--- src/rtl/npu_pkg.sv ---
// Shared NPU definitions: default datapath widths, result-reader FSM states, int8 saturation bounds.
// Latency: n/a (types, constants and constant functions only).
// Backpressure: n/a.
package npu_pkg;

  localparam int DATA_WIDTH_DEF = 8;
  localparam int ACC_WIDTH_DEF  = 32;

  typedef enum logic [1:0] {
    RR_IDLE   = 2'd0,
    RR_STREAM = 2'd1,
    RR_DONE   = 2'd2
  } rr_state_t;

  // Two's-complement range of a w-bit signed value (w up to 31).
  function automatic int sat_max(input int w);
    return (1 << (w - 1)) - 1;
  endfunction

  function automatic int sat_min(input int w);
    return -(1 << (w - 1));
  endfunction

  localparam int SAT_MAX_DEF = sat_max(DATA_WIDTH_DEF);
  localparam int SAT_MIN_DEF = sat_min(DATA_WIDTH_DEF);

endpackage

--- src/rtl/requant_sat.sv ---
// Requantizer: arithmetic shift, optional ReLU, saturate an accumulator to a narrow signed element.
// Latency: purely combinational, zero cycles.
// Backpressure: none; output follows input.
module requant_sat
  import npu_pkg::*;
#(
  parameter int ACC_WIDTH  = ACC_WIDTH_DEF,
  parameter int DATA_WIDTH = DATA_WIDTH_DEF,
  parameter int SHIFT      = 0,
  parameter int RELU       = 1
) (
  input  logic signed [ACC_WIDTH-1:0]  acc_in,
  output logic signed [DATA_WIDTH-1:0] data_out
);

  localparam logic signed [ACC_WIDTH-1:0]  HI_A = ACC_WIDTH'(sat_max(DATA_WIDTH));
  localparam logic signed [ACC_WIDTH-1:0]  LO_A = ACC_WIDTH'(sat_min(DATA_WIDTH));
  localparam logic signed [DATA_WIDTH-1:0] HI_D = DATA_WIDTH'(sat_max(DATA_WIDTH));
  localparam logic signed [DATA_WIDTH-1:0] LO_D = DATA_WIDTH'(sat_min(DATA_WIDTH));

  logic signed [ACC_WIDTH-1:0] shifted;

  // Shift (floor division by 2^SHIFT), clamp negatives when ReLU is on, then saturate.
  always_comb begin
    shifted = acc_in >>> SHIFT;
    if ((RELU != 0) && (shifted < 0)) begin
      shifted = '0;
    end
    if (shifted > HI_A) begin
      data_out = HI_D;
    end else if (shifted < LO_A) begin
      data_out = LO_D;
    end else begin
      data_out = shifted[DATA_WIDTH-1:0];
    end
  end

endmodule

--- src/rtl/fc_result_reader.sv ---
// Captures the fc accumulator vector on finish, streams requantized elements, reports argmax class.
// Latency: first beat valid the cycle after finish; class_valid NUM_OUTPUTS+1 cycles after finish at best.
// Backpressure: m_ready low stalls the stream with data/index/last held; no comb path from m_ready.
module fc_result_reader
  import npu_pkg::*;
#(
  parameter int DATA_WIDTH  = DATA_WIDTH_DEF,
  parameter int ACC_WIDTH   = ACC_WIDTH_DEF,
  parameter int NUM_OUTPUTS = 10,
  parameter int SHIFT       = 0,
  parameter int RELU        = 1,
  parameter int IDX_W       = $clog2(NUM_OUTPUTS)
) (
  input  logic                             clk,
  input  logic                             rst,
  input  logic                             finish,
  input  logic [NUM_OUTPUTS*ACC_WIDTH-1:0] out_vec_flat,
  output logic                             busy,
  output logic                             m_valid,
  input  logic                             m_ready,
  output logic [DATA_WIDTH-1:0]            m_data,
  output logic [IDX_W-1:0]                 m_index,
  output logic                             m_last,
  output logic                             class_valid,
  output logic [IDX_W-1:0]                 class_idx,
  output logic [ACC_WIDTH-1:0]             class_score,
  output logic                             overrun
);

  localparam logic [IDX_W-1:0] LAST_IDX = IDX_W'(NUM_OUTPUTS - 1);

  rr_state_t                   state_q, state_d;
  logic [IDX_W-1:0]            idx_q, idx_d;
  logic signed [ACC_WIDTH-1:0] cap_q [NUM_OUTPUTS];
  logic signed [ACC_WIDTH-1:0] cap_d [NUM_OUTPUTS];
  // Running argmax over the beats transferred so far.
  logic signed [ACC_WIDTH-1:0] max_score_q, max_score_d;
  logic [IDX_W-1:0]            max_idx_q, max_idx_d;
  // Published result, only rewritten when a full stream completes.
  logic signed [ACC_WIDTH-1:0] class_score_q, class_score_d;
  logic [IDX_W-1:0]            class_idx_q, class_idx_d;
  logic                        overrun_q, overrun_d;

  logic signed [ACC_WIDTH-1:0] cur_acc;
  logic                        xfer;

  assign cur_acc = cap_q[idx_q];

  // m_data is a pure function of the captured register and index, so it holds during stalls.
  requant_sat #(
    .ACC_WIDTH  (ACC_WIDTH),
    .DATA_WIDTH (DATA_WIDTH),
    .SHIFT      (SHIFT),
    .RELU       (RELU)
  ) u_requant (
    .acc_in   (cur_acc),
    .data_out (m_data)
  );

  assign busy        = (state_q != RR_IDLE);
  assign m_valid     = (state_q == RR_STREAM);
  assign m_index     = idx_q;
  assign m_last      = m_valid && (idx_q == LAST_IDX);
  assign class_valid = (state_q == RR_DONE);
  assign class_idx   = class_idx_q;
  assign class_score = class_score_q;
  assign overrun     = overrun_q;
  assign xfer        = m_valid && m_ready;

  // Next-state: capture on finish when idle, advance on each transfer, publish argmax on the last beat.
  always_comb begin
    state_d       = state_q;
    idx_d         = idx_q;
    cap_d         = cap_q;
    max_score_d   = max_score_q;
    max_idx_d     = max_idx_q;
    class_score_d = class_score_q;
    class_idx_d   = class_idx_q;
    overrun_d     = overrun_q;

    // A finish while a result is still draining is dropped but remembered.
    if (finish && (state_q != RR_IDLE)) begin
      overrun_d = 1'b1;
    end

    case (state_q)
      RR_IDLE: begin
        if (finish) begin
          for (int k = 0; k < NUM_OUTPUTS; k++) begin
            cap_d[k] = out_vec_flat[(k+1)*ACC_WIDTH-1 -: ACC_WIDTH];
          end
          idx_d   = '0;
          state_d = RR_STREAM;
        end
      end
      RR_STREAM: begin
        if (xfer) begin
          // Element 0 seeds the max; strict compare keeps the lowest index on ties.
          if ((idx_q == '0) || (cur_acc > max_score_q)) begin
            max_score_d = cur_acc;
            max_idx_d   = idx_q;
          end
          if (idx_q == LAST_IDX) begin
            class_score_d = max_score_d;
            class_idx_d   = max_idx_d;
            state_d       = RR_DONE;
          end else begin
            idx_d = idx_q + 1'b1;
          end
        end
      end
      RR_DONE: begin
        idx_d   = '0;
        state_d = RR_IDLE;
      end
      default: begin
        idx_d   = '0;
        state_d = RR_IDLE;
      end
    endcase
  end

  // State, capture and result registers with synchronous reset.
  always_ff @(posedge clk) begin
    if (rst) begin
      state_q       <= RR_IDLE;
      idx_q         <= '0;
      for (int k = 0; k < NUM_OUTPUTS; k++) begin
        cap_q[k] <= '0;
      end
      max_score_q   <= '0;
      max_idx_q     <= '0;
      class_score_q <= '0;
      class_idx_q   <= '0;
      overrun_q     <= 1'b0;
    end else begin
      state_q       <= state_d;
      idx_q         <= idx_d;
      cap_q         <= cap_d;
      max_score_q   <= max_score_d;
      max_idx_q     <= max_idx_d;
      class_score_q <= class_score_d;
      class_idx_q   <= class_idx_d;
      overrun_q     <= overrun_d;
    end
  end

endmodule

--- config.mk ---
export PLATFORM = asap7
export DESIGN_NAME = fc_result_reader
export DESIGN_NICKNAME = d
export VERILOG_FILES = /design/src/rtl/npu_pkg.sv /design/src/rtl/requant_sat.sv /design/src/rtl/fc_result_reader.sv
export SDC_FILE = /design/constraint.sdc
export NUM_CORES = 1
export LEC_CHECK = 0
export ABC_AREA = 1
export BUFFER_PORTS_ARGS = -buffer_cell BUFx2_ASAP7_75t_R
export CORE_UTILIZATION = 48
export CORNER = BC
export CTS_BUF_LIST = BUFx8_ASAP7_75t_R
export CTS_CLUSTER_DIAMETER = 25
export CTS_CLUSTER_SIZE = 10
export DETAILED_ROUTE_END_ITERATION = 10
export PLACE_DENSITY = 0.7
export SYNTH_ARGS = -nofsm -noshare
export SYNTH_HDL_FRONTEND = slang
export SYNTH_HIERARCHICAL = 1
export SYNTH_MINIMUM_KEEP_SIZE = 0
export SYNTH_SLANG_ARGS = --single-unit
--- constraint.sdc ---
# times in ps, capacitances in fF
create_clock -name clk -period 1120 [get_ports clk]
set_input_delay 224 -clock clk [delete_from_list [all_inputs] [get_ports clk]]
set_output_delay 224 -clock clk [all_outputs]
set_load 2 [all_outputs]
--- asap7_excerpts/config.mk ---
# Excerpt of asap7/config.mk
# A value set with ?= is a default, which the design's own settings replace.
export DONT_USE_CELLS          = *x1p*_ASAP7* *xp*_ASAP7*
export DONT_USE_CELLS          += SDF* ICG*
export MIN_ROUTING_LAYER       ?= M2
export MIN_CLK_ROUTING_LAYER   ?= M4
export MAX_ROUTING_LAYER       ?= M7
--- asap7_excerpts/tech.lef ---
# Excerpt of asap7/lef/asap7_tech_1x_201209.lef
LAYER M1
  TYPE ROUTING ;
  DIRECTION VERTICAL ;
  PITCH 0.036 ;
  WIDTH 0.018 ;
END M1
LAYER M2
  TYPE ROUTING ;
  DIRECTION HORIZONTAL ;
  WIDTH 0.018 ;
  PITCH 0.045 0.036 ;
END M2
LAYER M3
  TYPE ROUTING ;
  DIRECTION VERTICAL ;
  PITCH 0.036 ;
  WIDTH 0.018 ;
END M3
LAYER M4
  TYPE ROUTING ;
  DIRECTION HORIZONTAL ;
  PITCH 0.048 ;
  WIDTH 0.024 ;
END M4
LAYER M5
  TYPE ROUTING ;
  DIRECTION VERTICAL ;
  PITCH 0.048 ;
  WIDTH 0.024 ;
END M5
LAYER M6
  TYPE ROUTING ;
  DIRECTION HORIZONTAL ;
  PITCH 0.064 ;
  WIDTH 0.032 ;
END M6
LAYER M7
  TYPE ROUTING ;
  DIRECTION VERTICAL ;
  PITCH 0.064 ;
  WIDTH 0.032 ;
  TYPE ROUTING ;
  DIRECTION VERTICAL ;
END M7
# Excerpt of asap7/lef/asap7sc7p5t_28_R_1x_220121a.lef
SITE asap7sc7p5t
  CLASS CORE ;
  SIZE 0.054 BY 0.270 ;
END asap7sc7p5t
--- asap7_excerpts/setRC.tcl ---
# Excerpt of asap7/setRC.tcl
# Resistance in kohm and capacitance in fF, per um of wire. Final timing uses extracted values instead.
set_layer_rc -layer M2 -resistance 4.62311E-02 -capacitance 1.84542E-01
set_layer_rc -layer M3 -resistance 3.63251E-02 -capacitance 1.53955E-01
set_layer_rc -layer M4 -resistance 2.03083E-02 -capacitance 1.89434E-01
set_layer_rc -layer M5 -resistance 1.93005E-02 -capacitance 1.71593E-01
set_layer_rc -layer M6 -resistance 1.18619E-02 -capacitance 1.76146E-01
set_layer_rc -layer M7 -resistance 1.25311E-02 -capacitance 1.47030E-01
set_wire_rc -signal -resistance 3.23151E-02 -capacitance 1.73323E-01
set_wire_rc -clock -resistance 5.13971E-02 -capacitance 1.44549E-01
--- asap7_excerpts/cells.lib ---
/* An excerpt, not the whole library; the values are those that the flow read. It holds, for a
   selection of cell families, the type with the most instances after synthesis of run 1. Some cells
   of the worst setup path after layout of run 1 are included. Delay tables are given for some arcs
   of that path, cut to the rows and columns near its slews and loads. Further tables are examples,
   with their first few index points only. Units and nominal conditions, the same in each file, are
   given once. Everything else is left out. */
/* asap7/lib/NLDM/asap7sc7p5t_AO_RVT_FF_nldm_211120.lib.gz */
library (asap7sc7p5t_AO_RVT_FF_nldm_211120) {
  delay_model : table_lookup;
  capacitive_load_unit (1,ff);
  leakage_power_unit : "1pW";
  time_unit : "1ps";
  voltage_unit : "1V";
  nom_temperature : 0;
  nom_voltage : 0.77;
  operating_conditions (PVT_0P77V_0C) {
    process : 1;
    temperature : 0;
    voltage : 0.77;
  }
  lu_table_template (delay_template_7x7_x1) {
    variable_1 : input_net_transition;
    variable_2 : total_output_net_capacitance;
  }
  cell (AO21x1_ASAP7_75t_R) {
    area : 0.08748;
    leakage_power () {
      value : 82.0151;
    }
    pin (Y) {
      direction : output;
      function : "(A1 * A2) + (B)";
    }
    pin (A1) {
      direction : input;
      capacitance : 0.620008;
    }
    pin (A2) {
      direction : input;
      capacitance : 0.634173;
    }
    pin (B) {
      direction : input;
      capacitance : 0.634463;
    }
  }
  cell (AOI21x1_ASAP7_75t_R) {
    area : 0.11664;
    pin (Y) {
      direction : output;
      function : "(!A1 * !B) + (!A2 * !B)";
      timing () {
        related_pin : "A2";
        timing_sense : negative_unate;
        timing_type : combinational;
        cell_fall (delay_template_7x7_x1) {
          index_1 ("10, 20, 40, 80");
          index_2 ("0.36, 0.72, 1.44");
          values ( \
            "6.09042, 6.92913, 8.51255", \
            "7.27869, 8.257, 10.0469", \
            "8.80713, 10.0276, 12.2812", \
            "10.6259, 12.1806, 15.0858" \
          );
        }
      }
    }
    pin (A1) {
      direction : input;
      capacitance : 1.23979;
    }
    pin (A2) {
      direction : input;
      capacitance : 1.08977;
    }
    pin (B) {
      direction : input;
      capacitance : 1.24162;
    }
  }
}
/* asap7/lib/NLDM/asap7sc7p5t_INVBUF_RVT_FF_nldm_220122.lib.gz */
library (asap7sc7p5t_INVBUF_RVT_FF_nldm_211120) {
  lu_table_template (delay_template_7x7_x1) {
    variable_1 : input_net_transition;
    variable_2 : total_output_net_capacitance;
  }
  cell (BUFx2_ASAP7_75t_R) {
    area : 0.0729;
    pin (Y) {
      direction : output;
      function : "A";
      timing () {
        related_pin : "A";
        timing_sense : positive_unate;
        timing_type : combinational;
        cell_fall (delay_template_7x7_x1) {
          index_1 ("20, 40");
          index_2 ("1.44, 2.88, 5.76");
          values ( \
            "18.1586, 20.3794, 24.1683", \
            "22.9131, 25.2633, 29.1814" \
          );
        }
      }
    }
    pin (A) {
      direction : input;
      capacitance : 0.577042;
    }
  }
  cell (INVx1_ASAP7_75t_R) {
    area : 0.04374;
    leakage_power () {
      value : 32.6162;
    }
    pin (Y) {
      direction : output;
      function : "!A";
    }
    pin (A) {
      direction : input;
      capacitance : 0.683716;
    }
  }
  cell (INVx2_ASAP7_75t_R) {
    area : 0.05832;
    pin (Y) {
      direction : output;
      function : "!A";
      timing () {
        related_pin : "A";
        timing_sense : negative_unate;
        timing_type : combinational;
        cell_fall (delay_template_7x7_x1) {
          index_1 ("40, 80, 160, 320");
          index_2 ("5.76, 11.52, 23.04");
          values ( \
            "18.3764, 26.9845, 40.8532", \
            "23.5895, 35.3561, 52.8341", \
            "30.0078, 45.5245, 69.041", \
            "37.5652, 58.4144, 90.0868" \
          );
        }
      }
    }
    pin (A) {
      direction : input;
      capacitance : 1.32045;
    }
  }
}
/* asap7/lib/NLDM/asap7sc7p5t_SIMPLE_RVT_FF_nldm_211120.lib.gz */
library (asap7sc7p5t_SIMPLE_RVT_FF_nldm_250407) {
  lu_table_template (delay_template_7x7) {
    variable_1 : input_net_transition;
    variable_2 : total_output_net_capacitance;
  }
  cell (NAND2x2_ASAP7_75t_R) {
    area : 0.1458;
    pin (Y) {
      direction : output;
      function : "(!A) + (!B)";
      timing () {
        related_pin : "A";
        timing_sense : negative_unate;
        timing_type : combinational;
        cell_fall (delay_template_7x7) {
          index_1 ("10, 20");
          index_2 ("1.44, 2.88, 5.76");
          values ( \
            "6.47203, 8.15721, 11.1602", \
            "7.55502, 9.50071, 12.9205" \
          );
        }
      }
    }
    pin (A) {
      direction : input;
      capacitance : 2.09909;
    }
    pin (B) {
      direction : input;
      capacitance : 2.22176;
    }
  }
  cell (NOR2x1_ASAP7_75t_R) {
    area : 0.08748;
    cell_leakage_power : 45.8729;
    leakage_power () {
      value : 45.8729;
    }
    pin (Y) {
      direction : output;
      function : "(!A * !B)";
    }
    pin (A) {
      direction : input;
      capacitance : 1.08944;
    }
    pin (B) {
      direction : input;
      capacitance : 1.10419;
    }
  }
  cell (NOR2x2_ASAP7_75t_R) {
    area : 0.1458;
    pin (Y) {
      direction : output;
      function : "(!A * !B)";
      timing () {
        related_pin : "A";
        timing_sense : negative_unate;
        timing_type : combinational;
        cell_rise (delay_template_7x7) {
          index_1 ("10, 20");
          index_2 ("1.44, 2.88");
          values ( \
            "8.0315, 10.0268", \
            "9.58337, 11.9701" \
          );
        }
      }
    }
    pin (A) {
      direction : input;
      capacitance : 2.10831;
    }
    pin (B) {
      direction : input;
      capacitance : 2.22658;
    }
  }
}
/* asap7/lib/NLDM/asap7sc7p5t_SEQ_RVT_FF_nldm_220123.lib */
library (asap7sc7p5t_SEQ_RVT_FF_nldm_220123) {
  lu_table_template (delay_template_7x7) {
    variable_1 : input_net_transition;
    variable_2 : total_output_net_capacitance;
  }
  power_lut_template (passive_power_template_7x1) {
    variable_1 : input_transition_time;
  }
  cell (DFFHQNx1_ASAP7_75t_R) {
    area : 0.2916;
    leakage_power () {
      value : 150.698;
    }
    pin (QN) {
      direction : output;
      function : "IQN";
    }
    pin (CLK) {
      direction : input;
      capacitance : 0.52201;
      internal_power () {
        when : "(!D * !QN)";
        fall_power (passive_power_template_7x1) {
          index_1 ("5, 10");
          values ( \
            "0.729938, 0.724046" \
          );
        }
      }
    }
    pin (D) {
      direction : input;
      capacitance : 0.62135;
    }
    ff (IQN,IQNN) {
      clocked_on : "CLK";
      next_state : "!D";
    }
  }
  cell (DFFHQNx3_ASAP7_75t_R) {
    area : 0.32076;
    pin (QN) {
      direction : output;
      function : "IQN";
      timing () {
        related_pin : "CLK";
        timing_sense : non_unate;
        timing_type : rising_edge;
        cell_fall (delay_template_7x7) {
          index_1 ("10, 20");
          index_2 ("5.76, 11.52, 23.04");
          values ( \
            "56.0784, 64.429, 77.0307", \
            "58.8273, 67.1793, 79.7628" \
          );
        }
      }
    }
    pin (CLK) {
      direction : input;
      capacitance : 0.522174;
    }
    pin (D) {
      direction : input;
      capacitance : 0.621641;
    }
    ff (IQN,IQNN) {
      clocked_on : "CLK";
      next_state : "!D";
    }
  }
}
# == Cells and area after synthesis of run 1, for the excerpt's cell types ==
# synth_cells_by_type
cell_type,n,total_area_um2
NOR2x1,413,36.129
DFFHQNx1,399,116.348
INVx1,317,13.866
AO21x1,302,26.419
BUFx2,194,14.143
AOI21x1,185,21.578
NAND2x2,22,3.208
NOR2x2,11,1.604
INVx2,2,0.117
types not in the excerpt (26),1138,121.291
total,2983,354.702

# == Cell delays on the worst setup path of the routed design of run 1 ==
# With extracted wires. A load is pins plus wire; the timer also models wire resistance, so a delay can differ from the table's value at that load.
# layout_launch
kind,register to output
launch_clock_arrival_ps,67.2
# layout_arcs
cell_type,arc,edge_in_out,input_wire_delay_ps,input_slew_ps,fanout,load_fF,arc_delay_ps,out_arrival_ps
DFFHQNx3,CLK -> QN,rise -> fall,0.0,12.2,5,8.22,60.1,127.2
INVx3,A -> Y,fall -> rise,0.5,33.0,43,59.90,49.4,177.2
NOR2x2,B -> Y,rise -> fall,22.9,152.9,29,43.59,94.9,295.0
NAND2x2,A -> Y,fall -> rise,13.4,157.8,23,31.51,92.3,400.6
INVx2,A -> Y,rise -> fall,8.1,142.3,6,7.22,32.0,440.7
AOI22x1,A1 -> Y,fall -> rise,0.7,46.2,1,1.14,19.8,461.1
NAND2x1,A -> Y,rise -> fall,0.1,25.5,2,2.32,12.2,473.4
NOR2x1,B -> Y,fall -> rise,0.1,20.2,3,3.48,17.9,491.4
INVx1,A -> Y,rise -> fall,0.2,27.5,1,2.35,14.1,505.7
NOR2x2,A -> Y,fall -> rise,0.2,18.3,1,2.17,10.4,516.4
NAND2x2,A -> Y,rise -> fall,0.2,12.7,1,2.24,7.7,524.2
NOR2x2,A -> Y,fall -> rise,0.2,11.1,1,2.28,9.3,533.7
NAND2x2,B -> Y,rise -> fall,0.2,11.6,1,2.43,7.8,541.7
NOR2x2,B -> Y,fall -> rise,0.2,9.9,7,9.35,16.0,557.9
AOI21x1,A2 -> Y,rise -> fall,4.0,35.4,1,0.76,9.7,571.6
BUFx2,A -> Y,fall -> fall,0.1,20.9,1,2.21,19.5,591.1
# layout_path_end
arrival_time_ps,591.3
required_ps,896.0
path_slack_ps,304.7

==> results.sh, run 1 <==
export IMPL_status="finished with violations"
export IMPL_violations="slew limit"
export IMPL_synth_flop_cell="DFFHQNx1"
export IMPL_synth_area_leaders="DFFHQNx1 33%, NOR2x1 10%, AO21x1 7.4%"
export IMPL_reg2regPathDepth=17
export IMPL_drt_wirelength_per_cell_um=2.86
export IMPL_synth_cell_types=35
export IMPL_grt_setup_unrepaired="no"
export IMPL_cts_resized=0
export IMPL_antenna_diode_count=0
export IMPL_synth_top_area_share_pct=32.8
export IMPL_fp_dieH_um=29.2
export IMPL_cts_root_buf="BUFx8"
export IMPL_r2r_slack_ps=389
export IMPL_grt_overflow=0
export IMPL_p_seq_share_pct=43.2
export IMPL_cts_htree_levels=2
export IMPL_slew_viol_final=34
export IMPL_p_sw_share_pct=33.7
export IMPL_combPwrFrac_pct=30.9
export IMPL_finalHoldViolations=0
export IMPL_grt_max_degree=132
export IMPL_final_cells=3462
export IMPL_total_leakage_power_nw=239
export IMPL_tightest_slew_ps=340
export IMPL_postRouteAntennaNets=0
export IMPL_ys_seq_area_share_pct=32.8
export IMPL_crit_fanout=43
export IMPL_post_dp_hpwl_mm=7.55
export IMPL_grt_pass1_wl_mm=14.3
export IMPL_dieArea_um2=852
export IMPL_hold_path_end="class_score[4]"
export IMPL_tritoncts="done"
export IMPL_worstPathRequired_ps=896
export IMPL_dieWidth_um=29.2
export IMPL_row_count=100
export IMPL_peakVddDrop_mv=1.62
export IMPL_max_cap_viol_count=0
export IMPL_core_area_um2=732
export IMPL_nets=3524
export IMPL_place_congestion=0.661
export IMPL_period_minus_slack_ps=815
export IMPL_rr_endpoint="max_score_q[18]"
export IMPL_period_share_pct=72.8
export IMPL_placed_cells=3402
export IMPL_cts_buffers_inserted=45
export IMPL_criticalPathCategory="reg2out"
export IMPL_setup_tns_ps=0
export IMPL_yosysTopAreaCell="DFFHQNx1"
export IMPL_crit_arrival_ps=591
export IMPL_cp_startpoint="m_index[1]"
export IMPL_ys_warn_count=33
export IMPL_relSlewSlack_pct=-6.10
export IMPL_drive_gt1_share_pct=26.5
export IMPL_drtIter0Drc=774
export IMPL_p_int_w=0.000958
export IMPL_power_switching_w=0.000487
export IMPL_vias_per_cell=7.74
export IMPL_clock_sinks=399
export IMPL_max_clock_freq_mhz=1230
export IMPL_drt_pass1_iter_count=4
export IMPL_synthArstFlopShare_pct=0
export IMPL_wirelength_mm=9.89
export IMPL_synth_seq_cells=399
export IMPL_grt_usage_pct=13.5
export IMPL_clkPwrFrac_pct=25.8
export IMPL_powerDensity_nw_per_um2=3770
export IMPL_syn_num_nets=3307
export IMPL_hold_path_class="reg2reg"
export IMPL_holdPathStages=2
export IMPL_hold_start="class_score[4]"
export IMPL_clk_pin_slew_ps=12
export IMPL_cts_hold_fix_buffers=0
export IMPL_cts_setup_buffers=0
export IMPL_syn_area_um2=355
export IMPL_drc_errors=0
export IMPL_io_pins=377
export IMPL_synth_avg_cell_area_um2=0.119
export IMPL_startpoint_type="register"
export IMPL_worstReg2RegStart="m_index[1]"
export IMPL_cp_end_kind="output pin"
export IMPL_start_util_pct=48.5
export IMPL_skew_ps=6.25
export IMPL_postSynthCellCount=2983
export IMPL_setup_violations=0
export IMPL_routed_via_count=26794
export IMPL_numPortBuffers=375
export IMPL_clkLatencyLatePin_ps=69
export IMPL_grt_pass1_vias=24048
export IMPL_clockBufferDepth=3
export IMPL_area_growth_pct=8.03
-- Yosys cell counts, drive strengths merged, types with 17 or more instances --
cell    number
NOR2       424
DFFHQN     399
INV        323
NAND2      317
AO21       302
AND2       237
BUF        229
AOI21      185
OAI21      175
OA211      109
OR4        108
NAND3       72
OAI22       33
AND3        18
AOI211      17
-- metal layers --
layer | share of wire, % | global-route usage [%] | wire length [um]
M4 | 12 | 4.54 | 1220
M5 | 4.5 | 3.84 | 446
M3 | 46 | 25.8 | 4520
M6 | 0.030 | 0 | 3
M2 | 37 | 32.1 | 3700
M7 | 0 | 0 | 0
-- power groups by stage --
stage | Clock, W | Combinational (W) | Sequential (W)
floorplan | 0 | 0.000370 | 0.000632
global placement | 0 | 0.000429 | 0.000640
detailed placement | 0 | 0.000440 | 0.000640
CTS | 0.000374 | 0.000441 | 0.000625
global route | 0.000391 | 0.000461 | 0.000626
finish | 0.000373 | 0.000447 | 0.000625
-- kinds of logic after synthesis --
group           synth area share, %
compound gates                 25.7
xor+xnor                      0.407
buf+inv                        9.20
flops                          32.8
other cells                  0.0123
simple gates                   31.9
-- per-stage QoR --
step           hold slack [ps]  setup WS, ps  cell area, um^2  power, W  util [%]
2_1_floorplan             44.1           637              355   0.00100         -
3_3_place_gp              45.2           407              373   0.00107      51.0
3_5_place_dp              45.3           405              374   0.00108      51.1
4_1_cts                   45.9           329              383   0.00144      52.3
5_1_grt                   47.2           290              383   0.00148      52.4
6_report                  45.6           305              383   0.00145      52.4
-- worst max-delay path by stage --
stage,slack (ps),cells after the start,to
finish,305,15,m_data[3]
global route,290,15,m_data[3]
CTS,329,15,m_data[3]
detailed placement,405,15,m_data[3]
global placement,407,15,m_data[2]
floorplan,637,15,m_data[0]
-- worst max-delay path: stages (launching register included) --
cell and delay, ps:
DFFHQNx3 60, INVx3 49, NOR2x2 95, NAND2x2 92, INVx2 32, AOI22x1 20
NAND2x1 12, NOR2x1 18, INVx1 14, NOR2x2 10, NAND2x2 8, NOR2x2 9
NAND2x2 8, NOR2x2 16, AOI21x1 10, BUFx2 19
-- cell type report --
type	instances	area, um^2
clock buffer	45	7.87
clock inverter	13	0.700
fill	3862	349
inverter	323	14.4
multi-input combinational	2031	206
sequential	399	116
tap	251	7.32
tie	1	0.0437
timing repair buffer	399	30.5
-- sequential cells by signal, indices dropped and copies added (netlist names) --
signal	count
overrun	1
max_score_q	32
state_q	2
m_index	4
cap_q	320
class_idx	4
max_idx_q	4
class_score	32
-- cells in the final DEF (no fill, tap or decap), types with 2 or more instances in the layout --
master	instances
BUFx12f	2
OA21x2	2
OR4x1	108
NAND3x1	72
OAI21x1	175
AOI211x1	17
AND2x2	237
XOR2x2	7
BUFx3	15
BUFx16f	2
OAI22x1	33
AO21x1	302
INVx1	322
BUFx6f	5
INVx5	2
NAND2x1	294
DFFHQNx3	2
AO32x1	2
OA211x2	109
NOR2x2	11
DFFHQNx1	397
NOR2x1	413
NAND2x2	23
NOR3x1	9
AND3x1	17
INVx2	5
XNOR2x2	2
BUFx2	375
INVx3	5
AOI21x1	185
BUFx8	45
AOI22x1	11
Power figures use the tool's default switching activity.
==> inputs of run 2 (changes only) <==
--- a/config.mk
+++ b/config.mk
@@ -13,7 +13,7 @@
 export CTS_CLUSTER_DIAMETER = 25
 export CTS_CLUSTER_SIZE = 10
 export DETAILED_ROUTE_END_ITERATION = 10
-export PLACE_DENSITY = 0.7
+export PLACE_DENSITY = 0.73
 export SYNTH_ARGS = -nofsm -noshare
 export SYNTH_HDL_FRONTEND = slang
 export SYNTH_HIERARCHICAL = 1
==> constraint.sdc (replaced) <==
# times in ps, capacitances in fF
create_clock -name clk -period 685 [get_ports clk]
set_input_delay 137 -clock clk [delete_from_list [all_inputs] [get_ports clk]]
set_output_delay 137 -clock clk [all_outputs]
set_load 2 [all_outputs]
==> results.sh, run 2 (synthesized netlist as in run 1, its figures left out) <==
export IMPL_status="complete, no violations"
export IMPL_routed_via_count=26529
export IMPL_p_int_w=0.00155
export IMPL_clk_pin_slew_ps=13
export IMPL_post_route_util_pct=52.5
export IMPL_core_area_um2=732
export IMPL_antenna_diode_count=0
export IMPL_cp_end_kind="output pin"
export IMPL_power_switching_w=0.000792
export IMPL_crit_arrival_ps=492
export IMPL_tritoncts="done"
export IMPL_vias_per_cell=7.64
export IMPL_grt_usage_pct=13.3
export IMPL_grt_pass1_vias=23341
export IMPL_clockBufferDepth=3
export IMPL_clkLatencyLatePin_ps=68
export IMPL_period_minus_slack_ps=629
export IMPL_crit_fanout=57
export IMPL_stdcell_area_um2=384
export IMPL_drive_gt1_share_pct=26.8
export IMPL_max_clock_freq_mhz=1590
export IMPL_drc_errors=0
export IMPL_total_leakage_power_nw=240
export IMPL_drt_wirelength_per_cell_um=2.81
export IMPL_start_util_pct=48.5
export IMPL_peakVddDrop_mv=2.41
export IMPL_cts_resized=0
export IMPL_skew_ps=6.07
export IMPL_wirelength_mm=9.76
export IMPL_grt_use_m2_pct=32.5
export IMPL_clkPwrFrac_pct=25.8
export IMPL_cts_htree_levels=2
export IMPL_p_sw_share_pct=33.8
export IMPL_max_cap_viol_count=0
export IMPL_clock_sinks=399
export IMPL_drt_pass1_iter_count=4
export IMPL_grt_pass1_wl_mm=14.1
export IMPL_powerDensity_nw_per_um2=6110
export IMPL_combPwrFrac_pct=30.6
export IMPL_placed_cells=3417
export IMPL_period_share_pct=91.8
export IMPL_area_growth_pct=8.24
export IMPL_cts_hold_fix_buffers=0
export IMPL_setup_tns_ps=0
export IMPL_drtIter0Drc=704
export IMPL_row_count=100
export IMPL_worstPathRequired_ps=548
export IMPL_setup_violations=0
export IMPL_cts_root_buf="BUFx8"
export IMPL_grt_setup_unrepaired="no"
export IMPL_criticalPathCategory="reg2out"
export IMPL_use_m4_pct=4.29
export IMPL_fp_dieH_um=29.2
export IMPL_slew_viol_final=0
export IMPL_io_pins=377
export IMPL_tightest_slew_ps=261
export IMPL_most_common_layout_cells="413 x NOR2x1, 397 x DFFHQNx1, 375 x BUFx2"
export IMPL_post_dp_hpwl_mm=7.45
export IMPL_grt_overflow=0
export IMPL_p_seq_share_pct=43.5
export IMPL_numPortBuffers=375
export IMPL_dieArea_um2=852
export IMPL_place_area_um2=376
export IMPL_postRouteAntennaNets=0
export IMPL_place_congestion=0.647
export IMPL_regMostFlops="cap_q"
export IMPL_finalHoldViolations=0
export IMPL_cts_buffers_inserted=45
export IMPL_cts_setup_buffers=0
export IMPL_grt_util_m3_pct=25.1
export IMPL_final_common_cell="NOR2x1"
export IMPL_nets=3537
export IMPL_final_cells=3472
export IMPL_hold_path_class="reg2reg"
export IMPL_largest_register_ffs=320
export IMPL_grt_busiest_layer="M2"
export IMPL_relSlewSlack_pct=18.3
export IMPL_grt_max_degree=155
export IMPL_startpoint_type="register"
export IMPL_dieWidth_um=29.2
run 2: critical path, cell delays in order (launching register included):
cell,delay [ps]
DFFHQNx3,79
INVx3,27
BUFx6f,28
NAND2x1,31
NAND2x1,14
INVx1,10
OAI21x1,12
NAND2x1,30
NOR2x1,18
INVx1,11
NOR2x1,13
NAND2x2,13
NOR2x2,9
NAND2x2,9
NOR2x2,16
AOI21x1,13
BUFx2,19
run 2: per-layer routing:
layer  vias up  routed length, um
M7           -                  0
M6           0                  5
M5           6                418
M4         328               1180
M3        1794               4410
M2       14212               3750
M1       10189                  -
run 2: area by class of cell:
type | instances | area (um^2)
timing repair buffer | 412 | 31.5
clock buffer | 45 | 7.87
sequential | 399 | 116
clock inverter | 10 | 0.496
tap | 251 | 7.32
tie | 1 | 0.0437
multi-input combinational | 2031 | 206
inverter | 323 | 14.4
fill | 4096 | 348
run 2: final timing paths:
check	startpoint	endpoint	slack [ps]	cells after the start
worst max-delay path	m_index[0]	m_data[6]	56	16
worst min register to register	class_idx[2]	class_idx[2]	46	2
worst min-delay path	class_idx[2]	class_idx[2]	46	2
worst max register to register	m_index[0]	max_score_q[28]	107	19
run 2: power groups by stage:
stage / clock network, W / registers, W / logic [W]
global route: 0.000636 / 0.00102 / 0.000740
detailed placement: 0 / 0.00105 / 0.000705
finish: 0.000606 / 0.00102 / 0.000718
floorplan: 0 / 0.00103 / 0.000604
CTS: 0.000607 / 0.00102 / 0.000706
global placement: 0 / 0.00105 / 0.000702
run 2: stage by stage:
stage               hold slack, ps  setup WS, ps  power (W)
detailed placement            45.4           156    0.00175
CTS                           46.1          82.1    0.00233
floorplan                     44.1           289    0.00164
global placement              45.3           158    0.00175
global route                  47.0          57.9    0.00240
finish                        45.6          56.1    0.00235
==> inputs of run 3 (changes only) <==
--- a/config.mk
+++ b/config.mk
@@ -14,6 +14,7 @@
 export CTS_CLUSTER_SIZE = 10
 export DETAILED_ROUTE_END_ITERATION = 10
 export PLACE_DENSITY = 0.73
+export RECOVER_POWER = 100
 export SYNTH_ARGS = -nofsm -noshare
 export SYNTH_HDL_FRONTEND = slang
 export SYNTH_HIERARCHICAL = 1
==> results.sh, run 3 (synthesized netlist as in run 1, its figures left out) <==
export IMPL_status="finished with violations"
export IMPL_violations="capacitance limit, slew limit"
export IMPL_fp_dieH_um=29.2
export IMPL_cts_root_buf="BUFx8"
export IMPL_cts_hold_fix_buffers=0
export IMPL_cp_end_kind="output pin"
export IMPL_dieArea_um2=852
export IMPL_grt_overflow=0
export IMPL_cts_setup_buffers=0
export IMPL_startpoint_type="register"
export IMPL_worstPathRequired_ps=548
export IMPL_routed_via_count=26543
export IMPL_peakVddDrop_mv=2.43
export IMPL_crit_arrival_ps=504
export IMPL_tritoncts="done"
export IMPL_worstReg2RegStart="m_index[2]"
export IMPL_cp_startpoint="m_index[2]"
export IMPL_grt_setup_unrepaired="no"
export IMPL_drt_pass1_iter_count=6
export IMPL_numPortBuffers=375
export IMPL_relSlewSlack_pct=-76.9
export IMPL_clk_pin_slew_ps=13
export IMPL_finalHoldViolations=0
export IMPL_slowest_stage="DFFHQNx1"
export IMPL_hold_path_class="reg2reg"
export IMPL_crit_fanout=13
export IMPL_largest_register_ffs=320
export IMPL_cts_htree_levels=2
export IMPL_crit_path_cell_trace="INVx1 -> NOR2x2 -> NAND2x1 -> BUFx3 -> NOR2x1 -> NOR2x1 -> NAND2x1 -> NOR2x1 -> INVx1 -> NOR2x2 -> NAND2x2 -> NOR2x2 -> NAND2x2 -> NOR2x2 -> AOI21x1 -> BUFx2"
export IMPL_final_common_cell="NOR2x1"
export IMPL_critical_path_top_delay_family="simple AND/OR/NAND/NOR gates"
export IMPL_io_pins=377
export IMPL_drive_gt1_share_pct=26.5
export IMPL_setup_violations=0
export IMPL_row_count=100
export IMPL_clock_sinks=399
export IMPL_grt_max_degree=155
export IMPL_tightest_slew_ps=566
export IMPL_criticalPathCategory="reg2out"
export IMPL_total_power_w=0.00235
export IMPL_dr_wl_m4_mm=1.19
export IMPL_dieWidth_um=29.2
export IMPL_clockBufferDepth=3
export IMPL_r2r_slack_ps=79
export IMPL_start_util_pct=48.5
export IMPL_reg2regPathDepth=17
export IMPL_powerDensity_nw_per_um2=6140
export IMPL_grt_pass1_wl_mm=14.1
export IMPL_hold_start="class_idx[2]"
export IMPL_grt_pass1_vias=23341
export IMPL_regMostFlops="cap_q"
export IMPL_drt_wirelength_per_cell_um=2.81
export IMPL_final_cells=3472
export IMPL_cp_slowest_stage_delay_ps=64
export IMPL_path_depth=16
export IMPL_drtIter0Drc=758
export IMPL_period_share_pct=93.5
export IMPL_core_area_um2=732
export IMPL_slew_viol_final=311
export IMPL_clkLatencyLatePin_ps=68
export IMPL_max_clock_freq_mhz=1560
export IMPL_drc_errors=0
export IMPL_area_growth_pct=7.89
export IMPL_post_route_util_pct=52.3
export IMPL_max_cap_viol_count=2
export IMPL_wirelength_mm=9.76
export IMPL_place_congestion=0.647
export IMPL_routed_wl_m3_mm=4.41
export IMPL_cts_resized=0
export IMPL_m2Wirelength_mm=3.74
export IMPL_cp_common_cell="NOR2x2"
export IMPL_setup_tns_ps=0
export IMPL_post_dp_hpwl_mm=7.45
export IMPL_postRouteAntennaNets=0
export IMPL_nets=3537
export IMPL_vias_per_cell=7.64
export IMPL_holdPathStages=2
export IMPL_period_minus_slack_ps=641
export IMPL_cts_buffers_inserted=45
export IMPL_skew_ps=6.23
export IMPL_placed_cells=3417
export IMPL_timing_critical_path_buf_inv=4
export IMPL_most_common_layout_cells="413 x NOR2x1, 397 x DFFHQNx1, 388 x BUFx2"
export IMPL_total_leakage_power_nw=238
export IMPL_grt_usage_pct=13.3
export IMPL_antenna_diode_count=0
-- run 3: changes by cell type in the layout (fill, tap and decap cells not counted), moves of 4 or more --
| cell | change |
|---|---|
| NAND2x2 | -4 |
| BUFx3 | -8 |
| NAND2x1 | +4 |
| INVx1 | +5 |
| BUFx6f | -4 |
| BUFx2 | +13 |
-- run 3: final cells by class --
type	count	area, um^2
clock buffer	45	7.87
multi-input combinational	2031	205
sequential	399	116
inverter	323	14.3
timing repair buffer	412	30.7
fill	4117	349
clock inverter	10	0.496
tie	1	0.0437
tap	251	7.32
-- run 3: final timing paths --
check	to
setup / recovery	m_data[6]
hold / removal	class_idx[2]
setup reg to reg	max_score_q[26]
hold reg to reg	class_idx[2]
-- run 3: worst reg2reg max path: stages (launching register included) --
cell and delay [ps]:
DFFHQNx1 62, INVx1 62, NOR2x2 45, NAND2x1 63
INVx1 45, AOI22x1 25, OAI21x1 36, XOR2x2 44
NAND3x1 15, NOR2x1 10, NAND2x1 11, OAI21x1 19
INVx1 14, AOI21x1 29, BUFx6f 32, NAND2x1 54
NAND2x1 13, AOI21x1 10
-- run 3: per-stage QoR --
step,hold slack [ps],area (um^2),setup WS (ps)
floorplan,44.1,355,289
global route,47.0,383,29.7
detailed placement,45.4,376,156
CTS,46.1,384,82.1
finish,45.6,383,44.5
global placement,45.3,376,158
-- run 3: report_power, final --
group / switching, W / total (W) / internal, W
logic: 0.000427 / 0.000721 / 0.000295
clock network: 0.000306 / 0.000606 / 0.000300
registers: 0.0000573 / 0.00102 / 0.000964
-- run 3: metal layers --
metal / part of all wire (%) / global-route usage, % / vias to the layer above
M5: 4.3 / 3.56 / 6
M6: 0.010 / 0 / 0
M1: - / - / 10189
M7: 0 / 0 / -
M4: 12 / 4.29 / 348
M2: 38 / 32.5 / 14228
M3: 45 / 25.1 / 1772
